Note: the PDK is modified. The flow below ran on ASAP7 with modified .lib files, in which the cells' delays, pin capacitances and power were randomly rescaled. The results are therefore not those of the original ASAP7. The other PDK files (.lef, .gds, wire RC) are unchanged.

--- config.mk ---
export PLATFORM = asap7
export DESIGN_NAME = synaptic_conductance_update
export DESIGN_NICKNAME = d
export VERILOG_FILES = /design/src/rtl/cynapse_fixed_pkg.sv /design/src/rtl/fixed_seq_divider.sv /design/src/rtl/synaptic_conductance_update.sv
export SDC_FILE = /design/constraint.sdc
export NUM_CORES = 2
export LEC_CHECK = 0
export BUFFER_PORTS_ARGS = -buffer_cell BUFx2_ASAP7_75t_R
export CORE_UTILIZATION = 51
export CORNER = TC
export DETAILED_ROUTE_END_ITERATION = 10
export PLACE_DENSITY = 0.73
export SYNTH_ARGS = -nofsm -noshare
export SYNTH_HDL_FRONTEND = slang
export SYNTH_SLANG_ARGS = --single-unit
export TC_NLDM_LIB_FILES = /design/modified/asap7sc7p5t_AO_RVT_TT_nldm_211120.lib /design/modified/asap7sc7p5t_INVBUF_RVT_TT_nldm_220122.lib /design/modified/asap7sc7p5t_OA_RVT_TT_nldm_211120.lib /design/modified/asap7sc7p5t_SIMPLE_RVT_TT_nldm_211120.lib /design/modified/asap7sc7p5t_SEQ_RVT_TT_nldm_220123.lib
export TNS_END_PERCENT = 10
--- constraint.sdc ---
# times in ps, capacitances in fF
create_clock -name Clock -period 1305 [get_ports Clock]
set_input_delay 261 -clock Clock [delete_from_list [all_inputs] [get_ports Clock]]
set_output_delay 261 -clock Clock [all_outputs]
set_load 10 [all_outputs]
--- src/rtl/cynapse_fixed_pkg.sv ---
// Shared fixed-point definitions for the Cynapse conductance datapath:
// default widths, signed range limits, saturation helper and FSM states.
package cynapse_fixed_pkg;

    localparam int unsigned FX_INTEGER_WIDTH   = 32;
    localparam int unsigned FX_FRAC_WIDTH      = 32;
    localparam int unsigned FX_DATA_WIDTH      = FX_INTEGER_WIDTH + FX_FRAC_WIDTH;
    localparam int unsigned FX_DELTAT_WIDTH    = 4;
    localparam int unsigned FX_NEURON_ID_WIDTH = 11;

    localparam logic [FX_DATA_WIDTH-1:0] DATA_MAX = {1'b0, {(FX_DATA_WIDTH-1){1'b1}}};
    localparam logic [FX_DATA_WIDTH-1:0] DATA_MIN = {1'b1, {(FX_DATA_WIDTH-1){1'b0}}};

    typedef enum logic [2:0] {
        IDLE,
        MULT,
        DIV,
        ADD,
        DONE
    } state_t;

    // Clamp a value carrying two guard bits into the signed data range.
    function automatic logic [FX_DATA_WIDTH-1:0] saturate_signed(
        input logic signed [FX_DATA_WIDTH+1:0] x
    );
        logic signed [FX_DATA_WIDTH+1:0] hi;
        logic signed [FX_DATA_WIDTH+1:0] lo;
        hi = signed'({2'b00, DATA_MAX});
        lo = signed'({2'b11, DATA_MIN});
        if (x > hi) begin
            return DATA_MAX;
        end else if (x < lo) begin
            return DATA_MIN;
        end else begin
            return x[FX_DATA_WIDTH-1:0];
        end
    endfunction

endpackage

--- src/rtl/fixed_seq_divider.sv ---
// Unsigned restoring divider, one quotient bit per clock.
// done is high during the final iteration cycle; quotient is final after that edge.
// A zero divisor yields a zero quotient and raises div0.
module fixed_seq_divider #(
    parameter int unsigned WIDTH = 64
) (
    input  logic             clk,
    input  logic             rst_n,
    input  logic             start,
    input  logic [WIDTH-1:0] dividend,
    input  logic [WIDTH-1:0] divisor,
    output logic             busy,
    output logic             done,
    output logic [WIDTH-1:0] quotient,
    output logic             div0
);

    localparam int unsigned CW = $clog2(WIDTH);
    localparam logic [CW-1:0] LAST = CW'(WIDTH - 1);

    logic [WIDTH-1:0] rem;
    logic [WIDTH-1:0] quo;
    logic [WIDTH-1:0] dsr;
    logic [CW-1:0]    count;
    logic [WIDTH:0]   shifted;
    logic [WIDTH:0]   diff;

    assign shifted  = {rem, quo[WIDTH-1]};
    assign diff     = shifted - {1'b0, dsr};
    assign done     = busy && (count == LAST);
    assign quotient = div0 ? '0 : quo;

    // Load operands on start, then shift-subtract one bit per cycle.
    always_ff @(posedge clk or negedge rst_n) begin
        if (!rst_n) begin
            rem   <= '0;
            quo   <= '0;
            dsr   <= '0;
            count <= '0;
            busy  <= 1'b0;
            div0  <= 1'b0;
        end else if (start) begin
            rem   <= '0;
            quo   <= dividend;
            dsr   <= divisor;
            count <= '0;
            busy  <= 1'b1;
            div0  <= (divisor == '0);
        end else if (busy) begin
            if (shifted >= {1'b0, dsr}) begin
                rem <= diff[WIDTH-1:0];
                quo <= {quo[WIDTH-2:0], 1'b1};
            end else begin
                rem <= shifted[WIDTH-1:0];
                quo <= {quo[WIDTH-2:0], 1'b0};
            end
            count <= count + 1'b1;
            if (count == LAST) begin
                busy <= 1'b0;
            end
        end
    end

endmodule

--- src/rtl/synaptic_conductance_update.sv ---
// Per-neuron conductance update: g_new = g - g*DeltaT/Tausyn + WeightSum,
// clamped to the non-negative signed range. One transaction at a time.
module synaptic_conductance_update
    import cynapse_fixed_pkg::*;
#(
    parameter int unsigned INTEGER_WIDTH   = FX_INTEGER_WIDTH,
    parameter int unsigned DATA_WIDTH_FRAC = FX_FRAC_WIDTH,
    parameter int unsigned DATA_WIDTH      = INTEGER_WIDTH + DATA_WIDTH_FRAC,
    parameter int unsigned DELTAT_WIDTH    = FX_DELTAT_WIDTH,
    parameter int unsigned NEURON_ID_WIDTH = FX_NEURON_ID_WIDTH
) (
    input  logic                       Clock,
    input  logic                       Reset,
    input  logic                       InValid,
    output logic                       InReady,
    input  logic [NEURON_ID_WIDTH-1:0] NeuronIDIn,
    input  logic [DATA_WIDTH-1:0]      gIn,
    input  logic [DATA_WIDTH-1:0]      WeightSumIn,
    input  logic [DELTAT_WIDTH-1:0]    DeltaT,
    input  logic [INTEGER_WIDTH-1:0]   Tausyn,
    output logic                       OutValid,
    input  logic                       OutReady,
    output logic [NEURON_ID_WIDTH-1:0] NeuronIDOut,
    output logic [DATA_WIDTH-1:0]      gOut,
    output logic                       DivByZero
);

    localparam int unsigned DW  = DATA_WIDTH;
    localparam int unsigned DTW = DELTAT_WIDTH;

    state_t state, state_nx;

    logic [DW-1:0]              gin_r;
    logic [DW-1:0]              ws_r;
    logic [DTW-1:0]             dt_r;
    logic [INTEGER_WIDTH-1:0]   tau_r;
    logic [NEURON_ID_WIDTH-1:0] id_r;

    logic                       accept;
    logic                       div_start;
    logic                       div_busy;
    logic                       div_done;
    logic                       div0;
    logic [DW-1:0]              quo;
    logic [DW-1:0]              divisor;

    logic [DW-1:0]              gmag;
    logic [DW+DTW-1:0]          prod;
    logic [DW-1:0]              pfrac;
    logic signed [DW+1:0]       decay_s;
    logic signed [DW+1:0]       sum_s;
    logic [DW-1:0]              gnew;

    assign accept = InValid && InReady;

    // Magnitude times DeltaT fraction; dropping the low DTW bits keeps Q(I.F).
    assign gmag    = gin_r[DW-1] ? ('0 - gin_r) : gin_r;
    assign prod    = {{DTW{1'b0}}, gmag} * {{DW{1'b0}}, dt_r};
    assign pfrac   = prod[DW+DTW-1:DTW];
    assign divisor = {{(DW-INTEGER_WIDTH){1'b0}}, tau_r};

    // Decay carries the sign of g; guard bits keep the sum exact before clamping.
    assign decay_s = gin_r[DW-1] ? -signed'({2'b00, quo}) : signed'({2'b00, quo});
    assign sum_s   = signed'({{2{gin_r[DW-1]}}, gin_r}) - decay_s
                   + signed'({{2{ws_r[DW-1]}}, ws_r});
    assign gnew    = sum_s[DW+1] ? '0 : saturate_signed(sum_s);

    fixed_seq_divider #(
        .WIDTH(DW)
    ) u_div (
        .clk      (Clock),
        .rst_n    (Reset),
        .start    (div_start),
        .dividend (pfrac),
        .divisor  (divisor),
        .busy     (div_busy),
        .done     (div_done),
        .quotient (quo),
        .div0     (div0)
    );

    // State register.
    always_ff @(posedge Clock or negedge Reset) begin
        if (!Reset) begin
            state <= IDLE;
        end else begin
            state <= state_nx;
        end
    end

    // Next-state decode and handshake outputs.
    always_comb begin
        state_nx  = state;
        InReady   = 1'b0;
        OutValid  = 1'b0;
        div_start = 1'b0;
        case (state)
            IDLE: begin
                InReady = !div_busy;
                if (InValid && !div_busy) begin
                    state_nx = MULT;
                end
            end
            MULT: begin
                div_start = 1'b1;
                state_nx  = DIV;
            end
            DIV: begin
                if (div_done) begin
                    state_nx = ADD;
                end
            end
            ADD: begin
                state_nx = DONE;
            end
            DONE: begin
                OutValid = 1'b1;
                if (OutReady) begin
                    state_nx = IDLE;
                end
            end
            default: begin
                state_nx = IDLE;
            end
        endcase
    end

    // Capture operands on accept.
    always_ff @(posedge Clock or negedge Reset) begin
        if (!Reset) begin
            gin_r <= '0;
            ws_r  <= '0;
            dt_r  <= '0;
            tau_r <= '0;
            id_r  <= '0;
        end else if (accept) begin
            gin_r <= gIn;
            ws_r  <= WeightSumIn;
            dt_r  <= DeltaT;
            tau_r <= Tausyn;
            id_r  <= NeuronIDIn;
        end
    end

    // Register the result leaving ADD; it holds through DONE until taken.
    always_ff @(posedge Clock or negedge Reset) begin
        if (!Reset) begin
            gOut        <= '0;
            NeuronIDOut <= '0;
            DivByZero   <= 1'b0;
        end else if (state == ADD) begin
            gOut        <= gnew;
            NeuronIDOut <= id_r;
            DivByZero   <= div0;
        end
    end

endmodule

--- asap7_excerpts/config.mk ---
# Excerpt of asap7/config.mk
# The design's config.mk overrides what is set with ?=.
export DONT_USE_CELLS          = *x1p*_ASAP7* *xp*_ASAP7*
export DONT_USE_CELLS          += SDF* ICG*
export IO_PLACER_H             ?= M4
export IO_PLACER_V             ?= M5
export PLACE_DENSITY ?= 0.60
export MIN_ROUTING_LAYER       ?= M2
export MIN_CLK_ROUTING_LAYER   ?= M4
export MAX_ROUTING_LAYER       ?= M7
--- asap7_excerpts/tech.lef ---
# Excerpt of asap7/lef/asap7_tech_1x_201209.lef
LAYER M1
  TYPE ROUTING ;
  DIRECTION VERTICAL ;
  PITCH 0.036 ;
  WIDTH 0.018 ;
END M1
LAYER M2
  TYPE ROUTING ;
  DIRECTION HORIZONTAL ;
  WIDTH 0.018 ;
  PITCH 0.045 0.036 ;
END M2
LAYER M3
  TYPE ROUTING ;
  DIRECTION VERTICAL ;
  PITCH 0.036 ;
  WIDTH 0.018 ;
END M3
LAYER M4
  TYPE ROUTING ;
  DIRECTION HORIZONTAL ;
  PITCH 0.048 ;
  WIDTH 0.024 ;
END M4
LAYER M5
  TYPE ROUTING ;
  DIRECTION VERTICAL ;
  PITCH 0.048 ;
  WIDTH 0.024 ;
END M5
LAYER M6
  TYPE ROUTING ;
  DIRECTION HORIZONTAL ;
  PITCH 0.064 ;
  WIDTH 0.032 ;
END M6
LAYER M7
  TYPE ROUTING ;
  DIRECTION VERTICAL ;
  PITCH 0.064 ;
  WIDTH 0.032 ;
  TYPE ROUTING ;
  DIRECTION VERTICAL ;
END M7
# Excerpt of asap7/lef/asap7sc7p5t_28_R_1x_220121a.lef
SITE asap7sc7p5t
  CLASS CORE ;
  SIZE 0.054 BY 0.270 ;
END asap7sc7p5t
--- asap7_excerpts/setRC.tcl ---
# Excerpt of asap7/setRC.tcl
# kohm/um and fF/um, for estimates until the routed wires are extracted.
set_layer_rc -layer M2 -resistance 4.62311E-02 -capacitance 1.84542E-01
set_layer_rc -layer M3 -resistance 3.63251E-02 -capacitance 1.53955E-01
set_layer_rc -layer M4 -resistance 2.03083E-02 -capacitance 1.89434E-01
set_layer_rc -layer M5 -resistance 1.93005E-02 -capacitance 1.71593E-01
set_layer_rc -layer M6 -resistance 1.18619E-02 -capacitance 1.76146E-01
set_layer_rc -layer M7 -resistance 1.25311E-02 -capacitance 1.47030E-01
set_wire_rc -signal -resistance 3.23151E-02 -capacitance 1.73323E-01
set_wire_rc -clock -resistance 5.13971E-02 -capacitance 1.44549E-01
--- asap7_excerpts/modified/cells.lib ---
/* modified .lib: these are not the original PDK's values */
/* Excerpt of the modified library that the flow read. It holds, for a selection of cell families,
   the type with the most instances after synthesis. It also covers part of the worst setup path
   after layout. Some of that path's arcs have their delay table, with only the index points near
   the path's slews and loads. Of an arc's conditions, only those that set its delay on the path are
   kept. Further tables are examples, with their first few index points only. All files have the
   units and conditions of the first. Other cells, attributes and tables are omitted. */
/* /design/modified/asap7sc7p5t_AO_RVT_TT_nldm_211120.lib (modified) */
library (asap7sc7p5t_AO_RVT_TT_nldm_211120) {
  delay_model : table_lookup;
  capacitive_load_unit (1,ff);
  leakage_power_unit : "1pW";
  time_unit : "1ps";
  voltage_unit : "1V";
  nom_voltage : 0.7;
  lu_table_template (delay_template_7x7_x1) {
    variable_1 : input_net_transition;
    variable_2 : total_output_net_capacitance;
  }
  power_lut_template (power_template_7x7_x1) {
    variable_1 : input_transition_time;
    variable_2 : total_output_net_capacitance;
  }
  cell (AO21x1_ASAP7_75t_R) {
    area : 0.08748;
    leakage_power () {
      value : 231.746;
    }
    pin (Y) {
      direction : output;
      function : "(A1 * A2) + (B)";
      internal_power () {
        related_pin : "B";
        when : "(!A1 * !A2)";
        rise_power (power_template_7x7_x1) {
          index_1 ("5, 10, 20");
          index_2 ("0.72, 1.44, 2.88");
          values ( \
            "0.134426, 0.139818, 0.144232", \
            "0.128893, 0.13398, 0.138557", \
            "0.123472, 0.127759, 0.133535" \
          );
        }
      }
    }
    pin (A1) {
      direction : input;
      capacitance : 0.617188;
    }
    pin (A2) {
      direction : input;
      capacitance : 0.632722;
    }
    pin (B) {
      direction : input;
      capacitance : 0.633518;
    }
  }
  cell (AOI21x1_ASAP7_75t_R) {
    area : 0.11664;
    pin (Y) {
      direction : output;
      function : "(!A1 * !B) + (!A2 * !B)";
      timing () {
        related_pin : "A1";
        timing_sense : negative_unate;
        timing_type : combinational;
        cell_fall (delay_template_7x7_x1) {
          index_1 ("20, 40, 80");
          index_2 ("0.36, 0.72");
          values ( \
            "7.72984, 8.73761", \
            "9.905, 11.3057", \
            "12.7515, 14.6163" \
          );
        }
      }
    }
    pin (A1) {
      direction : input;
      capacitance : 1.2349;
    }
    pin (A2) {
      direction : input;
      capacitance : 1.06925;
    }
    pin (B) {
      direction : input;
      capacitance : 1.25915;
    }
  }
}
/* /design/modified/asap7sc7p5t_INVBUF_RVT_TT_nldm_220122.lib (modified) */
library (asap7sc7p5t_INVBUF_RVT_TT_nldm_211120) {
  lu_table_template (delay_template_7x7_x1) {
    variable_1 : input_net_transition;
    variable_2 : total_output_net_capacitance;
  }
  cell (BUFx2_ASAP7_75t_R) {
    area : 0.0729;
    leakage_power () {
      value : 188.268;
    }
    pin (Y) {
      direction : output;
      function : "A";
    }
    pin (A) {
      direction : input;
      capacitance : 0.486194;
    }
  }
  cell (BUFx6f_ASAP7_75t_R) {
    area : 0.1458;
    pin (Y) {
      direction : output;
      function : "A";
      timing () {
        related_pin : "A";
        timing_sense : positive_unate;
        timing_type : combinational;
        cell_rise (delay_template_7x7_x1) {
          index_1 ("40, 80, 160, 320");
          index_2 ("23.04, 46.08");
          values ( \
            "37.4845, 52.1869", \
            "44.1329, 58.8708", \
            "53.107, 67.7749", \
            "64.9842, 79.5725" \
          );
        }
      }
    }
    pin (A) {
      direction : input;
      capacitance : 1.09461;
    }
  }
  cell (INVx1_ASAP7_75t_R) {
    area : 0.04374;
    leakage_power () {
      value : 53.2052;
    }
    pin (Y) {
      direction : output;
      function : "!A";
      timing () {
        related_pin : "A";
        timing_sense : negative_unate;
        timing_type : combinational;
        cell_fall (delay_template_7x7_x1) {
          index_1 ("10, 20");
          index_2 ("0.72, 1.44");
          values ( \
            "9.02423, 11.8867", \
            "11.8241, 15.6479" \
          );
        }
      }
    }
    pin (A) {
      direction : input;
      capacitance : 0.52074;
    }
  }
}
/* /design/modified/asap7sc7p5t_OA_RVT_TT_nldm_211120.lib (modified) */
library (asap7sc7p5t_OA_RVT_TT_nldm_211120) {
  lu_table_template (delay_template_7x7_x1) {
    variable_1 : input_net_transition;
    variable_2 : total_output_net_capacitance;
  }
  cell (OA21x2_ASAP7_75t_R) {
    area : 0.10206;
    leakage_power () {
      value : 332.527;
    }
    pin (Y) {
      direction : output;
      function : "(A1 * B) + (A2 * B)";
      timing () {
        related_pin : "B";
        timing_sense : positive_unate;
        timing_type : combinational;
        when : "(A1 * !A2)";
        cell_rise (delay_template_7x7_x1) {
          index_1 ("20, 40, 80");
          index_2 ("1.44, 2.88, 5.76, 11.52");
          values ( \
            "20.4382, 23.411, 28.58, 38.137", \
            "23.7291, 26.738, 31.9522, 41.5429", \
            "28.6681, 31.7589, 37.0316, 46.6798" \
          );
        }
      }
    }
    pin (A1) {
      direction : input;
      capacitance : 0.587965;
    }
    pin (A2) {
      direction : input;
      capacitance : 0.619984;
    }
    pin (B) {
      direction : input;
      capacitance : 0.607013;
    }
  }
}
/* /design/modified/asap7sc7p5t_SIMPLE_RVT_TT_nldm_211120.lib (modified) */
library (asap7sc7p5t_SIMPLE_RVT_TT_nldm_211120) {
  lu_table_template (delay_template_7x7_x1) {
    variable_1 : input_net_transition;
    variable_2 : total_output_net_capacitance;
  }
  power_lut_template (power_template_7x7_x1) {
    variable_1 : input_transition_time;
    variable_2 : total_output_net_capacitance;
  }
  cell (AND2x2_ASAP7_75t_R) {
    area : 0.08748;
    leakage_power () {
      value : 214.194;
    }
    pin (Y) {
      direction : output;
      function : "(A * B)";
    }
    pin (A) {
      direction : input;
      capacitance : 0.531659;
    }
    pin (B) {
      direction : input;
      capacitance : 0.578954;
    }
  }
  cell (AND3x1_ASAP7_75t_R) {
    area : 0.08748;
    pin (Y) {
      direction : output;
      function : "(A * B * C)";
      timing () {
        related_pin : "A";
        timing_sense : positive_unate;
        timing_type : combinational;
        cell_fall (delay_template_7x7_x1) {
          index_1 ("5, 10, 20, 40");
          index_2 ("1.44, 2.88");
          values ( \
            "21.4026, 27.7196", \
            "23.7744, 30.1094", \
            "28.1152, 34.4759", \
            "34.2352, 40.7596" \
          );
        }
      }
    }
    pin (A) {
      direction : input;
      capacitance : 0.648731;
    }
    pin (B) {
      direction : input;
      capacitance : 0.608317;
    }
    pin (C) {
      direction : input;
      capacitance : 0.607519;
    }
  }
  cell (FAx1_ASAP7_75t_R) {
    area : 0.20412;
    leakage_power () {
      value : 418.012;
    }
    pin (CON) {
      direction : output;
      function : "(!A * !B) + (!A * !CI) + (!B * !CI)";
    }
    pin (SN) {
      direction : output;
      function : "(A * B * !CI) + (A * !B * CI) + (!A * B * CI) + (!A * !B * !CI)";
    }
    pin (A) {
      direction : input;
      capacitance : 1.42503;
    }
    pin (B) {
      direction : input;
      capacitance : 1.55743;
    }
    pin (CI) {
      direction : input;
      capacitance : 1.16568;
    }
  }
  cell (MAJx2_ASAP7_75t_R) {
    area : 0.13122;
    pin (Y) {
      direction : output;
      function : "(A * B) + (A * C) + (B * C)";
      timing () {
        related_pin : "C";
        timing_sense : positive_unate;
        timing_type : combinational;
        when : "(!A * B)";
        cell_fall (delay_template_7x7_x1) {
          index_1 ("10, 20, 40");
          index_2 ("1.44, 2.88, 5.76");
          values ( \
            "29.8765, 33.5744, 39.6624", \
            "32.8703, 36.5692, 42.6565", \
            "38.2947, 41.9818, 48.0878" \
          );
        }
      }
    }
    pin (A) {
      direction : input;
      capacitance : 0.466142;
    }
    pin (B) {
      direction : input;
      capacitance : 0.879614;
    }
    pin (C) {
      direction : input;
      capacitance : 0.748028;
    }
  }
  cell (NAND2x1_ASAP7_75t_R) {
    area : 0.08748;
    leakage_power () {
      value : 135.941;
    }
    pin (Y) {
      direction : output;
      function : "(!A) + (!B)";
      timing () {
        related_pin : "A";
        timing_sense : negative_unate;
        timing_type : combinational;
        cell_rise (delay_template_7x7_x1) {
          index_1 ("5, 10, 20");
          index_2 ("0.72, 1.44");
          values ( \
            "10.3771, 13.3413", \
            "12.0925, 15.154", \
            "15.7507, 18.7545" \
          );
        }
      }
    }
    pin (A) {
      direction : input;
      capacitance : 0.792146;
    }
    pin (B) {
      direction : input;
      capacitance : 0.792265;
    }
  }
  cell (NOR2x1_ASAP7_75t_R) {
    area : 0.08748;
    leakage_power () {
      value : 141.148;
    }
    pin (Y) {
      direction : output;
      function : "(!A * !B)";
      timing () {
        related_pin : "B";
        timing_sense : negative_unate;
        timing_type : combinational;
        cell_fall (delay_template_7x7_x1) {
          index_1 ("5, 10, 20, 40");
          index_2 ("0.72, 1.44");
          values ( \
            "6.84246, 9.13919", \
            "8.33602, 10.6184", \
            "10.7475, 13.6474", \
            "14.056, 18.0084" \
          );
        }
      }
    }
    pin (A) {
      direction : input;
      capacitance : 1.08147;
    }
    pin (B) {
      direction : input;
      capacitance : 1.09855;
    }
  }
  cell (OR2x2_ASAP7_75t_R) {
    area : 0.08748;
    leakage_power () {
      value : 211.762;
    }
    pin (Y) {
      direction : output;
      function : "(A) + (B)";
    }
    pin (A) {
      direction : input;
      capacitance : 0.385105;
    }
    pin (B) {
      direction : input;
      capacitance : 0.395781;
    }
  }
  cell (OR3x1_ASAP7_75t_R) {
    area : 0.08748;
    pin (Y) {
      direction : output;
      function : "(A) + (B) + (C)";
      timing () {
        related_pin : "C";
        timing_sense : positive_unate;
        timing_type : combinational;
        cell_fall (delay_template_7x7_x1) {
          index_1 ("5, 10, 20");
          index_2 ("0.72, 1.44");
          values ( \
            "22.6481, 25.5439", \
            "23.5499, 26.4633", \
            "25.2416, 28.151" \
          );
        }
      }
    }
    pin (A) {
      direction : input;
      capacitance : 0.449547;
    }
    pin (B) {
      direction : input;
      capacitance : 0.420327;
    }
    pin (C) {
      direction : input;
      capacitance : 0.420544;
    }
  }
  cell (TIEHIx1_ASAP7_75t_R) {
    area : 0.04374;
    leakage_power () {
      value : 0.99959;
    }
    pin (H) {
      direction : output;
      function : "1";
    }
  }
  cell (XNOR2x2_ASAP7_75t_R) {
    area : 0.16038;
    leakage_power () {
      value : 494.362;
    }
    pin (Y) {
      direction : output;
      function : "(A * B) + (!A * !B)";
      timing () {
        related_pin : "B";
        timing_sense : negative_unate;
        timing_type : combinational;
        when : "!A";
        cell_rise (delay_template_7x7_x1) {
          index_1 ("10, 20");
          index_2 ("1.44, 2.88");
          values ( \
            "36.577, 40.6119", \
            "40.2483, 44.3137" \
          );
        }
      }
      internal_power () {
        related_pin : "B";
        when : "!A";
        rise_power (power_template_7x7_x1) {
          index_1 ("5, 10, 20");
          index_2 ("1.44, 2.88");
          values ( \
            "0.519072, 0.527381", \
            "0.514876, 0.52284", \
            "0.508696, 0.51666" \
          );
        }
      }
    }
    pin (A) {
      direction : input;
      capacitance : 0.748944;
    }
    pin (B) {
      direction : input;
      capacitance : 0.724068;
    }
  }
}
/* /design/modified/asap7sc7p5t_SEQ_RVT_TT_nldm_220123.lib (modified) */
library (asap7sc7p5t_SEQ_RVT_TT_nldm_220123) {
  lu_table_template (delay_template_7x7) {
    variable_1 : input_net_transition;
    variable_2 : total_output_net_capacitance;
  }
  power_lut_template (passive_power_template_7x1) {
    variable_1 : input_transition_time;
  }
  cell (DFFASRHQNx1_ASAP7_75t_R) {
    area : 0.37908;
    leakage_power () {
      value : 597.309;
    }
    pin (QN) {
      direction : output;
      function : "IQN";
      timing () {
        related_pin : "CLK";
        timing_sense : non_unate;
        timing_type : rising_edge;
        cell_rise (delay_template_7x7) {
          index_1 ("5, 10, 20");
          index_2 ("5.76, 11.52");
          values ( \
            "100.468, 131.301", \
            "102.665, 133.499", \
            "106.93, 137.79" \
          );
        }
      }
    }
    pin (CLK) {
      direction : input;
      capacitance : 0.439754;
      internal_power () {
        when : "(!D * !RESETN * !SETN * !QN)";
        rise_power (passive_power_template_7x1) {
          index_1 ("5, 10");
          values ( \
            "0.339108, 0.335417" \
          );
        }
      }
    }
    pin (D) {
      direction : input;
      capacitance : 0.533595;
    }
    pin (RESETN) {
      direction : input;
      capacitance : 0.7028;
    }
    pin (SETN) {
      direction : input;
      capacitance : 1.02548;
    }
    ff (IQN,IQNN) {
      clear : "!SETN";
      clocked_on : "CLK";
      next_state : "!D";
      preset : "!RESETN";
    }
  }
}
# results with the modified .lib
==> Use of the excerpt's cells after synthesis <==
{ "synth_cell_usage": {"columns": ["lib_cell", "count", "total_area_um2"], "rows": [
  ["INVx1", 493, 21.564],
  ["AO21x1", 486, 42.515],
  ["NOR2x1", 434, 37.966],
  ["DFFASRHQNx1", 421, 159.593],
  ["NAND2x1", 291, 25.457],
  ["XNOR2x2", 275, 44.104],
  ["BUFx2", 244, 17.788],
  ["OA21x2", 199, 20.310],
  ["OR2x2", 191, 16.709],
  ["FAx1", 184, 37.558],
  ["AND2x2", 175, 15.309],
  ["MAJx2", 162, 21.258],
  ["AND3x1", 110, 9.623],
  ["AOI21x1", 103, 12.014],
  ["OR3x1", 71, 6.211],
  ["BUFx6f", 9, 1.312],
  ["TIEHIx1", 1, 0.044],
  ["other types (34)", 641, 86.751],
  ["all cells", 4490, 576.085]
]} }

==> Slew, load and delay along the final worst setup path <==
Extracted parasitics: loads include the wires, and delays are computed at the effective capacitance, not at the whole load.
{ "layout_launch": {"path_kind": "reg2reg", "launch_clock_arrival_ps": 100.5} }
{ "layout_path_arcs": {"columns": ["lib_cell", "arc", "edge_in_out", "wire_delay_in_ps", "input_transition_ps", "fanout", "output_load_fF", "cell_delay_ps"], "rows": [
  ["DFFASRHQNx1", "CLK to QN", "rise to rise", 0.0, 16.5, 8, 6.65, 110.1],
  ["AND5x1", "A to Y", "rise to rise", 0.2, 91.9, 3, 2.82, 79.8],
  ["AO31x2", "A3 to Y", "rise to rise", 0.2, 46.1, 7, 4.90, 25.3],
  ["AND3x1", "A to Y", "rise to rise", 0.4, 22.7, 1, 0.61, 34.0],
  ["BUFx3", "A to Y", "rise to rise", 0.0, 15.4, 9, 7.82, 26.2],
  ["AND4x1", "A to Y", "rise to rise", 1.9, 27.5, 4, 3.17, 57.6],
  ["AND3x1", "C to Y", "rise to rise", 0.6, 47.6, 8, 7.75, 77.1],
  ["AND2x2", "A to Y", "rise to rise", 2.0, 99.4, 8, 5.85, 58.0],
  ["OA21x2", "B to Y", "rise to rise", 0.6, 42.4, 9, 7.52, 35.0],
  ["OA21x2", "B to Y", "rise to rise", 0.5, 32.8, 3, 2.84, 25.3],
  ["NOR2x1", "B to Y", "rise to fall", 0.3, 16.3, 1, 0.92, 10.6],
  ["XNOR2x2", "A to Y", "fall to rise", 0.1, 44.8, 1, 1.48, 46.3],
  ["[... 2 more ...]", null, null, null, null, null, null, null],
  ["AND4x1", "B to Y", "rise to rise", 0.2, 22.9, 5, 3.39, 58.6],
  ["AND2x2", "A to Y", "rise to rise", 0.3, 49.7, 3, 2.09, 38.9],
  ["AND3x1", "B to Y", "rise to rise", 0.2, 20.1, 1, 0.64, 33.7],
  ["INVx1", "A to Y", "rise to fall", 0.0, 16.5, 1, 0.46, 9.6],
  ["OR3x1", "C to Y", "fall to fall", 0.0, 9.1, 1, 0.77, 23.6],
  ["AND3x1", "A to Y", "fall to fall", 0.1, 10.2, 2, 1.68, 24.9],
  ["MAJx2", "C to Y", "fall to fall", 0.1, 19.3, 1, 0.73, 30.8],
  ["XNOR2x2", "B to Y", "fall to rise", 0.1, 12.4, 1, 1.21, 36.8],
  ["AO31x2", "A2 to Y", "rise to rise", 0.1, 14.0, 26, 35.07, 55.7],
  ["BUFx6f", "A to Y", "rise to rise", 23.4, 141.3, 23, 31.32, 52.2],
  ["AOI21x1", "A1 to Y", "rise to fall", 10.6, 62.7, 1, 0.72, 13.2],
  ["AO21x1", "B to Y", "fall to fall", 0.1, 20.2, 1, 0.59, 17.1]
]} }
{ "layout_path_end": {"t_arrival_ps": 1326.5, "required_ps": 1395.6, "setup_slack_ps": 69.1} }

# results with the modified .lib
==> flow_metrics.tcl <==
set metrics [dict create \
    worstHoldStart "u_div.rem[63]" \
    via_per_inst 7.585 \
    synthCells 4490 \
    synthXorXnorAreaFrac 0.1271 \
    avgSynthCellArea_um2 0.1283 \
    fp.dieH_um 35.61 \
    maxSlewViolCount 0 \
    clock_path_buffers 3 \
    synth_comb_area_leader "simple AND/OR/NAND/NOR gates" \
    drtPass1Iterations 4 \
    clock_latency_ps 102 \
    syn_to_final_growth_pct 7.046 \
    wl_um 12490 \
    clk_pin_slew_ps 16 \
    hold_violations 0 \
    synth-compound-area-share 0.1930 \
    placed_area_um2 604.4 \
    drv_cap 0 \
    cts_tree "done" \
    min-delay-path-class "register to register" \
    drive_gt1_frac 0.3355 \
    track_usage 0.1168 \
    cp-start-kind "register" \
    wire_per_inst_um 2.366 \
    rr_worst_depth 25 \
    netlist_area_um2 576.1 \
    num_vias 40049 \
    final_common_cell "INVx1" \
    numCtsBuffers 27 \
    design_area_um2 616.7 \
    cts.repair.resized 0 \
    synthAdderAreaFrac 0.1023 \
    overflow 0 \
    status "complete, no violations" \
    synth.top_cell.area_share 0.2770 \
    hold_depth 1 \
    finalCritPeriodShare 0.9470 \
    fin_worst_skew_ps 15.33 \
    drc 0 \
    cts_sinks 421 \
    setup-tns-final_ps 0 \
    cp.arrival_ps 1326 \
    async_reset_ff_frac 1.000 \
    finalCriticalPeriod_ps 1236 \
    portBuffers 255 \
    seq_area_um2 159.6 \
    ctsRootBufferMaster "BUFx8" \
    multi_input_area_um2 372.8 \
    htreeDepth 1 \
    final_antenna_net_count 0 \
    grt_pass1_wl_um 19390 \
    ys_types 51 \
    rsz0062_at_grt "no" \
    drt_iter0_drc 1046 \
    ys_ff_latch 421 \
    worstSetupStartpoint "u_div.quo[0]" \
    die-width_um 35.61 \
    grt_max_degree 99 \
    ys.warnings.count 1 \
    r2r_start "u_div.quo[0]" \
    synthSimpleGateAreaFrac 0.2247 \
    placementRows 124 \
    holdWs_ps 67.08 \
    synth_flop_cell "DFFASRHQNx1" \
    final_cells 5280 \
    synth.area.top_cells "DFFASRHQNx1 (28%), XNOR2x2 (7.7%), AO21x1 (7.4%)" \
    cp-end-kind "register" \
    first_global_vias 36690 \
    mostFrequentLayoutCells "INVx1 (491), AO21x1 (485), NOR2x1 (434), DFFASRHQNx1 (421), TIEHIx1 (421)" \
    n_antenna_cell 0 \
    coreArea_mm2 0.001123 \
    cts_setup_buffers 0 \
    synth_area_leader_cell "DFFASRHQNx1" \
    tightest_slew_ps 280.7 \
    crit_fanout 26 \
    initial_core_util 0.5131 \
    fillers 5932 \
    fp.dieArea_mm2 0.001268 \
    critPathKind "register to register" \
    gp_congestion 0.6060 \
    ys_seq_area_frac 0.2770 \
    cts_hold_buffers 0 \
    ios 257 \
    max_freq_ghz 0.8092 \
    place_inst 5232 \
    nNetsFinal 5313 \
    relSlewSlack 0.1227 \
    crit_required_ps 1396 \
    setup-violations-final 0 \
    hpwl_um 9789 \
]
-- layout make-up --
| cell class | count | area share |
|---|---|---|
| well taps | 311 | 0.01471 |
| clock inverters | 16 | 0.005131 |
| inverters | 495 | 0.03528 |
| flip-flops and latches | 421 | 0.2588 |
| multi-input cells | 3290 | 0.6046 |
| tie cells | 422 | 0.02993 |
| repair buffers | 293 | 0.03684 |
| clock buffers | 32 | 0.01473 |
-- metal layers --
layer	GRT usage	wire, µm
M4	0.02118	1210
M6	0	0
M5	0.01423	233
M2	0.2659	4314
M3	0.2622	6733
M7	0	0
-- worst max-delay path, cell delays in order (launching register included) --
cell	delay, ps
DFFASRHQNx1	110
AND5x1	80
AO31x2	25
AND3x1	34
BUFx3	26
AND4x1	58
AND3x1	77
AND2x2	58
OA21x2	35
OA21x2	25
NOR2x1	11
XNOR2x2	46
FAx1	123
XOR2x2	80
AND4x1	59
AND2x2	39
AND3x1	34
INVx1	10
OR3x1	24
AND3x1	25
MAJx2	31
XNOR2x2	37
AO31x2	56
BUFx6f	52
AOI21x1	13
AO21x1	17
-- sequential cells by signal, summed over array words and instances, names as in the netlist, 3 cells and up --
signal       count
u_div.rem       64
u_div.dsr       32
ws_r            64
NeuronIDOut     11
gin_r           64
u_div.count      6
gOut            63
dt_r             4
tau_r           32
u_div.quo       64
id_r            11
state            3
-- cell usage after synthesis, drive strengths merged (57+ instances only) --
cell type  count
AND2         175
XOR2         177
AND3         110
DFFASRHQN    421
XNOR2        279
BUF          282
AND4          72
OAI21         57
AOI21        103
AO21         486
NOR2         434
FA           184
NAND2        292
OR2          192
OA211        100
MAJ          163
OA21         199
INV          495
OR3           71
-- kinds of logic after synthesis --
kind of cell	after synthesis
xor gates and xnor gates	456
and+or+nand+nor	1426
AOI/OAI and AO/OA	1061
adders and majority gates	347
buffers and inverters	777
DFF	421
other	2
-- final timing paths --
| kind | slack (ps) | to |
|---|---|---|
| setup / recovery | 69 | gOut[0] |
| hold / removal | 67 | u_div.rem[63] |
| setup reg to reg | 69 | gOut[0] |
| hold reg to reg | 67 | u_div.rem[63] |
| max in group asynchronous | 827 | gOut[54] |
| min in group asynchronous | 162 | tau_r[20] |
-- per-stage QoR --
step,utilization,setup slack [ps]
3_3_place_gp,0.5384,114.0
2_1_floorplan,-,260.2
3_5_place_dp,0.5384,98.88
4_1_cts,0.5493,93.52
5_1_grt,0.5493,36.98
6_report,0.5493,69.14
Power is not shown: default switching activity piles up to over one toggle a cycle in this logic, so the estimate is an artifact.
